<file path="config.mk">
export PLATFORM = ihp-sg13g2
export DESIGN_NAME = multicycle_datapath
export DESIGN_NICKNAME = d
export VERILOG_FILES = /design/src/rtl/multicycle_datapath.sv
export SDC_FILE = /design/constraint.sdc
export NUM_CORES = 2
export LEC_CHECK = 0
export ABC_AREA = 1
export BUFFER_PORTS_ARGS = -buffer_cell sg13g2_buf_2
export CAP_MARGIN = 20
export CORE_MARGIN = 25
export CORE_UTILIZATION = 45
export CTS_BUF_LIST = sg13g2_buf_4
export CTS_CLUSTER_SIZE = 5
export DETAILED_ROUTE_END_ITERATION = 7
export GPL_TIMING_DRIVEN = 0
export MAX_ROUTING_LAYER = Metal4
export PLACE_DENSITY = 0.62
export SYNTH_ARGS = -nofsm -noshare
export SYNTH_HDL_FRONTEND = slang
export SYNTH_SLANG_ARGS = --single-unit
</file>
<file path="constraint.sdc">
create_clock -name clk -period 4.14 [get_ports clk]
set_clock_uncertainty 0.15 [all_clocks]
set_input_delay 0.828 -clock clk [delete_from_list [all_inputs] [get_ports clk]]
set_output_delay 0.828 -clock clk [all_outputs]
set_load 0.02 [all_outputs]
</file>
<file path="src/rtl/multicycle_datapath.sv">
// Multicycle MIPS-subset core: FETCH/DECODE/EXEC[/MEM][/WB] per instruction, HALT on halt or illegal opcode.
// Latency: 3 cycles (beq/j), 4 (R-type/addi/sw), 5 (lw); MEM adds one cycle per dmem_ready=0 cycle.
// Backpressure: dmem_ready=0 holds the core in MEM with strobe, address and store data stable.
//
// Ports:
//   clk, reset            clock, synchronous active-high reset
//   imem_addr/imem_data   instruction fetch (PC byte address, combinational read data)
//   dmem_*                data port: addr/wdata/re/we out, rdata/ready in
//   dbg_sel/dbg_value     debug mux: 0 ALU result, 1 PC, 2 IR, 3 retired
//   halted/err/retired    status: stopped, stopped on illegal opcode, retired-instruction count
module multicycle_datapath #(
    parameter int          PC_W     = 32,
    parameter logic [31:0] RESET_PC = 32'h0,
    parameter int          DMEM_AW  = 32
) (
    input  logic               clk,
    input  logic               reset,
    output logic [PC_W-1:0]    imem_addr,
    input  logic [31:0]        imem_data,
    output logic [DMEM_AW-1:0] dmem_addr,
    output logic [31:0]        dmem_wdata,
    output logic               dmem_re,
    output logic               dmem_we,
    input  logic [31:0]        dmem_rdata,
    input  logic               dmem_ready,
    input  logic [1:0]         dbg_sel,
    output logic [31:0]        dbg_value,
    output logic               halted,
    output logic               err,
    output logic [31:0]        retired
);

    typedef enum logic [2:0] {FETCH, DECODE, EXEC, MEM, WB, HALT} state_t;

    localparam logic [5:0] OP_R    = 6'h00;
    localparam logic [5:0] OP_J    = 6'h02;
    localparam logic [5:0] OP_BEQ  = 6'h04;
    localparam logic [5:0] OP_ADDI = 6'h08;
    localparam logic [5:0] OP_LW   = 6'h23;
    localparam logic [5:0] OP_SW   = 6'h2B;
    localparam logic [5:0] OP_HALT = 6'h3F;

    localparam logic [PC_W-1:0] PC_STEP = PC_W'(4);

    state_t          state;
    logic [PC_W-1:0] pc;
    logic [31:0]     ir;
    logic [31:0]     a;
    logic [31:0]     b;
    logic [31:0]     imm;
    logic [31:0]     alu_out;
    logic [31:0]     mdr;
    logic [31:0]     regs [0:31];

    logic [5:0]  op;
    logic [4:0]  rs;
    logic [4:0]  rt;
    logic [4:0]  rd;
    logic [4:0]  shamt;
    logic [5:0]  funct;
    logic [31:0] rs_val;
    logic [31:0] rt_val;
    logic [31:0] alu_res;
    logic        legal;
    logic [31:0] pc_ext;
    logic [31:0] br_off;
    logic [31:0] j_target;
    logic [4:0]  dest;

    assign op    = ir[31:26];
    assign rs    = ir[25:21];
    assign rt    = ir[20:16];
    assign rd    = ir[15:11];
    assign shamt = ir[10:6];
    assign funct = ir[5:0];

    // r0 is never written, but force the read to zero anyway so it is hardwired
    assign rs_val = (rs == 5'd0) ? 32'h0 : regs[rs];
    assign rt_val = (rt == 5'd0) ? 32'h0 : regs[rt];

    assign dest     = (op == OP_R) ? rd : rt;
    assign br_off   = imm << 2;
    // upper PC nibble is zero (and truncated away) when PC_W <= 28
    assign j_target = {pc_ext[31:28], ir[25:0], 2'b00};

    always_comb begin
        pc_ext           = 32'h0;
        pc_ext[PC_W-1:0] = pc;
    end

    always_comb begin
        legal = 1'b0;
        case (op)
            OP_R: begin
                case (funct)
                    6'h20, 6'h22, 6'h24, 6'h25, 6'h2A, 6'h00, 6'h02: legal = 1'b1;
                    default: legal = 1'b0;
                endcase
            end
            OP_ADDI, OP_LW, OP_SW, OP_BEQ, OP_J: legal = 1'b1;
            default: legal = 1'b0;
        endcase
    end

    always_comb begin
        alu_res = 32'h0;
        if (op == OP_R) begin
            case (funct)
                6'h20:   alu_res = a + b;
                6'h22:   alu_res = a - b;
                6'h24:   alu_res = a & b;
                6'h25:   alu_res = a | b;
                6'h2A:   alu_res = {31'h0, $signed(a) < $signed(b)};
                6'h00:   alu_res = b << shamt;
                6'h02:   alu_res = b >> shamt;
                default: alu_res = 32'h0;
            endcase
        end else begin
            // addi and load/store effective address
            alu_res = a + imm;
        end
    end

    always_ff @(posedge clk) begin
        if (reset) begin
            state   <= FETCH;
            pc      <= RESET_PC[PC_W-1:0];
            ir      <= 32'h0;
            a       <= 32'h0;
            b       <= 32'h0;
            imm     <= 32'h0;
            alu_out <= 32'h0;
            mdr     <= 32'h0;
            retired <= 32'h0;
            halted  <= 1'b0;
            err     <= 1'b0;
            dmem_re <= 1'b0;
            dmem_we <= 1'b0;
            for (int i = 0; i < 32; i++) begin
                regs[i] <= 32'h0;
            end
        end else begin
            case (state)
                FETCH: begin
                    ir    <= imem_data;
                    pc    <= pc + PC_STEP;
                    state <= DECODE;
                end
                DECODE: begin
                    a   <= rs_val;
                    b   <= rt_val;
                    imm <= {{16{ir[15]}}, ir[15:0]};
                    if (op == OP_HALT) begin
                        halted <= 1'b1;
                        state  <= HALT;
                    end else if (!legal) begin
                        halted <= 1'b1;
                        err    <= 1'b1;
                        state  <= HALT;
                    end else begin
                        state <= EXEC;
                    end
                end
                EXEC: begin
                    case (op)
                        OP_LW: begin
                            alu_out <= alu_res;
                            dmem_re <= 1'b1;
                            state   <= MEM;
                        end
                        OP_SW: begin
                            alu_out <= alu_res;
                            dmem_we <= 1'b1;
                            state   <= MEM;
                        end
                        OP_BEQ: begin
                            // pc already holds PC+4 from FETCH
                            if (a == b) begin
                                pc <= pc + br_off[PC_W-1:0];
                            end
                            retired <= retired + 32'd1;
                            state   <= FETCH;
                        end
                        OP_J: begin
                            pc      <= j_target[PC_W-1:0];
                            retired <= retired + 32'd1;
                            state   <= FETCH;
                        end
                        default: begin
                            alu_out <= alu_res;
                            state   <= WB;
                        end
                    endcase
                end
                MEM: begin
                    if (dmem_ready) begin
                        dmem_re <= 1'b0;
                        dmem_we <= 1'b0;
                        mdr     <= dmem_rdata;
                        if (op == OP_LW) begin
                            state <= WB;
                        end else begin
                            retired <= retired + 32'd1;
                            state   <= FETCH;
                        end
                    end
                end
                WB: begin
                    if (dest != 5'd0) begin
                        regs[dest] <= (op == OP_LW) ? mdr : alu_out;
                    end
                    retired <= retired + 32'd1;
                    state   <= FETCH;
                end
                default: begin
                    // HALT: everything frozen until reset
                    state <= HALT;
                end
            endcase
        end
    end

    assign imem_addr  = pc;
    assign dmem_addr  = alu_out[DMEM_AW-1:0];
    assign dmem_wdata = b;

    always_comb begin
        case (dbg_sel)
            2'd0:    dbg_value = alu_out;
            2'd1:    dbg_value = pc_ext;
            2'd2:    dbg_value = ir;
            default: dbg_value = retired;
        endcase
    end

endmodule

</file>
Word-level counts from Yosys, hierarchy flattened. Memory sizes are Yosys's and may differ from the RTL's. A register that Yosys moved wholly into a read port is not among the register bits. Cells that the tools add are included.

Muxes and demuxes: 42. Equality and inequality tests: 30. Shifts and indexed selects: 2. Add/subtract/negate cells: 6. Bitwise gates (word level): 5. Magnitude comparators: 1. Reduce and logical (&&, ||, !) cells: 24.

Operators by type and width (count): $mux W32 (9); $pmux W32 S7 (1); $pmux W32 S3 (2); $pmux W32 S2 (2); $add A32 B32 Y32 (3); $eq A6 B6 Y1 const B (8); $add A32 B1 Y32 const B (1); $add A32 B3 Y32 const B (1); $and A32 B32 Y32 (1); $eq A32 B32 Y1 (1); $lt A32 B32 Y1 (1); $or A32 B32 Y32 (1); $reduce_or A32 Y1 (1); $shl A32 B5 Y32 (1); $shr A32 B5 Y32 (1); $sub A32 B32 Y32 (1); $mux W5 (6); $pmux W3 S5 (1); $mux W1 (13); $eq A6 B2 Y1 const B (2); $logic_not A6 Y1 (2); $mux W3 (4); $ne A2 B2 Y1 const B (6); $reduce_and A3 Y1 (4); 24 further kinds (37).

RAM bits: 1024. Memories kept: 1. Word-level logic and storage cells: 125. Register bits: 247. Input bits: 69. Output and inout bits: 164.

Memory list: regs (words 32, width 32, read ports 2, clocked after Yosys merged registers in 2, wr ports 32, RTL line 53) `logic [31:0] regs [0:31];`.

Depth between registers and ports, before layout.
Depth after elaboration: 9. Mapped depth: 39. Depth with buffers taken out: 38.

Worst setup path before layout. Ideal clock, no wire load.

Path type: input-to-reg. Start: input dmem_ready. End: register retired[31]. Required time: 3.864 ns. Stages on the path: 33. Setup time: 0.126 ns. Arrival time: 2.999 ns. Path slack: 0.865 ns. Buffers on the path: 1. Cell sequence: o21ai_1 a21oi_1 nand2_2 buf_4 nor3_2 nand2_2 nor2b_2 nand2_2 nor2b_2 nand2_2 nor2b_2 nand2_2 nor2b_2 nand2_2 nor2b_2 nand2_2 nor2b_2 nand2_2 nor2b_2 nand2_2 nor2b_2 nand2_2 nor2b_2 nand2_2 nor2b_2 nand2_2 nor2b_2 nand2_2 nor2b_2 nand2_2 inv_2 nor2_1 nor3_2.

RTL lines: start: declaration (RTL line 25) `input logic dmem_ready,`; end signal: assignment (RTL line 181) `retired <= retired + 32'd1;`; end signal: assignment (RTL line 186) `retired <= retired + 32'd1;`; end signal: assignment (RTL line 203) `retired <= retired + 32'd1;`; end: declaration (RTL line 30) `output logic [31:0] retired`.

==> results.py <==
metrics = {
    "hold_path": {
        "hold_path_class": "primary input to flop",
    },
    "clock_network": {
        "clkLatencyLatePin_ns": 0.81,
        "cts_setup_buffers": 0,
        "cts_tree": "built",
        "cts_buffer_depth": 4,
        "clk_pin_slew_worst_paths_ns": 0.04,
        "cts_max_level": 6,
        "cts_made_buffers": 337,
        "cts_root_buf": "buf_4",
        "cts_sinks": 1247,
    },
    "sta": {
        "drv_fanout": 4,
        "tightestPinTransition_ns": 1.185,
        "max_slew_margin": 0.5275,
        "slew_viol_final": 0,
        "final.period_utilization": 1.133,
        "setup_ws_ns": -0.5509,
        "period_minus_slack_ns": 4.691,
        "max_freq_ghz": 0.2132,
        "final-hold-violation-count": 0,
        "setup_violations": 57,
    },
    "placement": {
        "place.port_buffers": 227,
        "dp.cells": 13300,
        "gp_congestion": 0.9021,
        "dpl.hpwl_mm": 615.5,
    },
    "cells_and_area": {
        "fin_nets": 13720,
        "final_util": 0.5273,
        "drive_above_1_share": 0.05207,
        "final_cells": 13690,
        "area_growth_pct": 16.05,
        "fillers": 18910,
    },
    "synthesis": {
        "ys_ff_latch": 1247,
        "synthFlopType": "dfrbpq_1",
        "ys_types": 38,
        "synth_area_um2": 141300,
        "synth_warnings": 1,
        "synth.yosys.seq_area_share": 0.4323,
        "syn_avg_cell_area_um2": 12.86,
        "synth_cells": 10990,
    },
    "pwr": {
        "clock_power_share": 0.123,
        "ir_drop_mv": 22.39,
        "switchingPower_mw": 28.02,
        "p_leak_nw": 9615,
        "p_sw_frac": 0.5177,
        "p_int_mw": 26.09,
        "seq_power_share": 0.322,
        "powerDensity_nw_per_um2": 330.0,
        "p_comb_frac": 0.555,
    },
    "run": {
        "drv_cap": 0,
    },
    "route": {
        "drt-metal2-wl_mm": 253.1,
        "wl_metal4_mm": 168.8,
        "wl_per_cell_um": 56.42,
        "vias_per_cell": 7.783,
        "first_pass_iters": 8,
        "drt_iter0_markers": 23620,
        "totalWireLength_mm": 772.6,
        "drc": 527,
        "wl_metal3_mm": 350.8,
        "dr.max_layer_used": "Metal4",
        "drtAntennaViolNets": 0,
        "vias": 106600,
    },
    "outcome": {
        "status": "finished with violations",
        "failed_checks": "DRC, fanout limit, setup timing",
    },
    "global_route": {
        "grt_max_degree": 17,
        "grt_pass1_vias": 89170,
        "antenna_found_initial": 15,
        "grt-ovfl-total": 0,
        "track_usage": 0.3527,
        "grt_pass1_wl_mm": 986.5,
    },
    "setup_path": {
        "crit_type": "flop to flop",
        "end_kind": "flop",
        "rrSetupSlack_ns": -0.55,
        "start_kind": "flop",
        "required_ns": 4.61,
        "rr_endpoint": "dmem_wdata[21]",
        "reg2regPathDepth": 10,
        "crit_fanout": 8,
        "crit_arrival_ns": 5.16,
        "cp-endpoint": "dmem_wdata[21]",
    },
    "die": {
        "die_y_um": 610.4,
        "die_w_um": 610.4,
        "core_area_um2": 311000,
        "pin_count": 233,
        "rows": 147,
        "die-area_um2": 372600,
        "start_util": 0.4544,
        "n_tap_cell": 0,
    },
}
how the worst min path moves through the flow:
| stage | cells past startpoint | slack (ns) | startpoint | endpoint |
|---|---|---|---|---|
| after floorplan | 2 | 0.12 | mdr[0] | mdr[0] |
| after global placement | 2 | 0.13 | mdr[17] | mdr[17] |
| after detailed placement | 2 | 0.14 | mdr[17] | mdr[17] |
| after CTS | 3 | 0.02 | dmem_rdata[3] | mdr[3] |
| after global routing | 3 | 0.008 | dmem_rdata[9] | mdr[9] |
| final | 3 | 0.10 | imem_data[1] | ir[1] |
placed cells by master, fill, tap and decap left out, types with 2 or more instances in the layout:
cell / synthesis / layout
a22oi_1: 206 / 206
nor4_1: 18 / 18
nand2b_1: 74 / 74
a221oi_1: 272 / 272
buf_4: 4 / 349
o21ai_1: 1977 / 1977
nand3_1: 552 / 552
inv_1: 1410 / 1435
antennanp: 0 / 20
or2_1: 3 / 3
a21o_1: 38 / 38
nor3_2: 2 / 3
nor2_1: 521 / 521
nand3b_1: 37 / 37
and3_1: 11 / 11
buf_2: 21 / 293
nor2b_2: 12 / 12
buf_1: 1089 / 1875
tiehi: 1 / 1247
mux2_1: 38 / 38
nand2_2: 27 / 28
nor2_2: 12 / 12
xor2_1: 30 / 30
nand4_1: 31 / 31
dlygate4sd3_1: 0 / 10
nand2_1: 1850 / 1849
nor3_1: 99 / 98
inv_4: 2 / 4
buf_8: 4 / 4
and2_1: 38 / 38
nor2b_1: 33 / 33
tielo: 1 / 2
dfrbpq_1: 1247 / 1247
a21oi_1: 1270 / 1270
inv_2: 4 / 5
xnor2_1: 47 / 47
cell usage after synthesis, types with 18 or more instances:
| cell type | n | share of area |
|---|---|---|
| nor4_1 | 18 | 0.0014 |
| o21ai_1 | 1977 | 0.13 |
| dfrbpq_1 | 1247 | 0.43 |
| nand3b_1 | 37 | 0.0033 |
| xnor2_1 | 47 | 0.0048 |
| nor3_1 | 99 | 0.0064 |
| a221oi_1 | 272 | 0.028 |
| mux2_1 | 38 | 0.0049 |
| xor2_1 | 30 | 0.0031 |
| nor2_1 | 521 | 0.027 |
| nand2_2 | 27 | 0.0021 |
| nor2b_1 | 33 | 0.0021 |
| buf_1 | 1089 | 0.056 |
| a21oi_1 | 1270 | 0.082 |
| nand2b_1 | 74 | 0.0048 |
| a21o_1 | 38 | 0.0034 |
| nand4_1 | 31 | 0.0024 |
| buf_2 | 21 | 0.0013 |
| and2_1 | 38 | 0.0024 |
| nand3_1 | 552 | 0.035 |
| inv_1 | 1410 | 0.054 |
| nand2_1 | 1850 | 0.095 |
| a22oi_1 | 206 | 0.016 |
what timing repair did:
action                                  CTS  global route
cloned                                    0             0
pin swaps                                 2            13
endpoints found under the setup margin   14            48
gates resized for setup                   9            54
hold buffers                              0            10
endpoints found under the hold margin     0            10
kinds of logic (layout without fill, tap and decap cells):
group	count (synthesis)	after routing	synth area share
DFF	1247	1247	0.4323
other	2	1269	0.0001027
xor gates and xnor gates	77	77	0.007909
and+or+nand+nor	3323	3323	0.1858
AOI/OAI and AO/OA	3763	3763	0.2556
muxes	38	38	0.004879
buffers and inverters	2535	3976	0.1134
power groups by stage:
stage	clock [mW]	combinational [mW]	sequential, mW
2_1_floorplan	0	11.4	17.6
3_3_place_gp	0	23.3	17.6
3_5_place_dp	0	26.0	17.6
4_1_cts	6.30	26.1	17.4
5_1_grt	6.87	29.0	17.4
6_report	6.67	30.0	17.4
final cells by class:
| type | count | area, µm² | share of cell area |
|---|---|---|---|
| buffer | 1119 | 8310 | 0.05067 |
| timing repair buffer | 1076 | 8433 | 0.05142 |
| multi-input combinational | 7201 | 64210 | 0.3915 |
| clock inverter | 28 | 165.1 | 0.001007 |
| antenna | 20 | 108.9 | 0.0006638 |
| sequential | 1247 | 61090 | 0.3725 |
| inverter | 1416 | 7726 | 0.04711 |
| clock buffer | 337 | 4892 | 0.02983 |
| tie | 1249 | 9065 | 0.05527 |
worst max-delay path: stages (launching register included):
cell	delay (ns)
dfrbpq_1	0.18
buf_1	0.30
inv_1	0.34
buf_1	0.24
buf_1	0.44
buf_1	0.31
buf_1	0.56
a22oi_1	0.89
nor2_1	0.19
o21ai_1	0.64
a21oi_1	0.17
state kept, by name, summed over array words and instances, names as in the netlist, named ones only:
signal	cells
regs	992
a	32
dmem_addr	32
dmem_wdata	32
ir	32
mdr	32
retired	32
imem_addr	30
imm	16
state	3
dmem_re	1
dmem_we	1
err	1
halted	1
layer usage:
metal | vias to the layer above | track usage
Metal1 | 41550 | -
Metal2 | 49930 | 0.5235
Metal3 | 15080 | 0.4262
Metal4 | 0 | 0.09076
Metal5 | - | -
through the flow:
step	instance area (µm²)	TNS (ns)	hold WS, ns	setup slack, ns	power (mW)
after floorplan	150400	0	0.1213	0.8653	28.94
after global placement	152400	0	0.1314	0.2687	40.92
after detailed placement	158500	-1.102	0.1373	-0.2856	43.59
after CTS	163600	0	0.02476	0.01081	49.77
after global routing	164000	-0.03427	0.007893	-0.01793	53.30
final	164000	-13.54	0.1017	-0.5509	54.12
No activity file was read; power rests on OpenSTA's default activity.
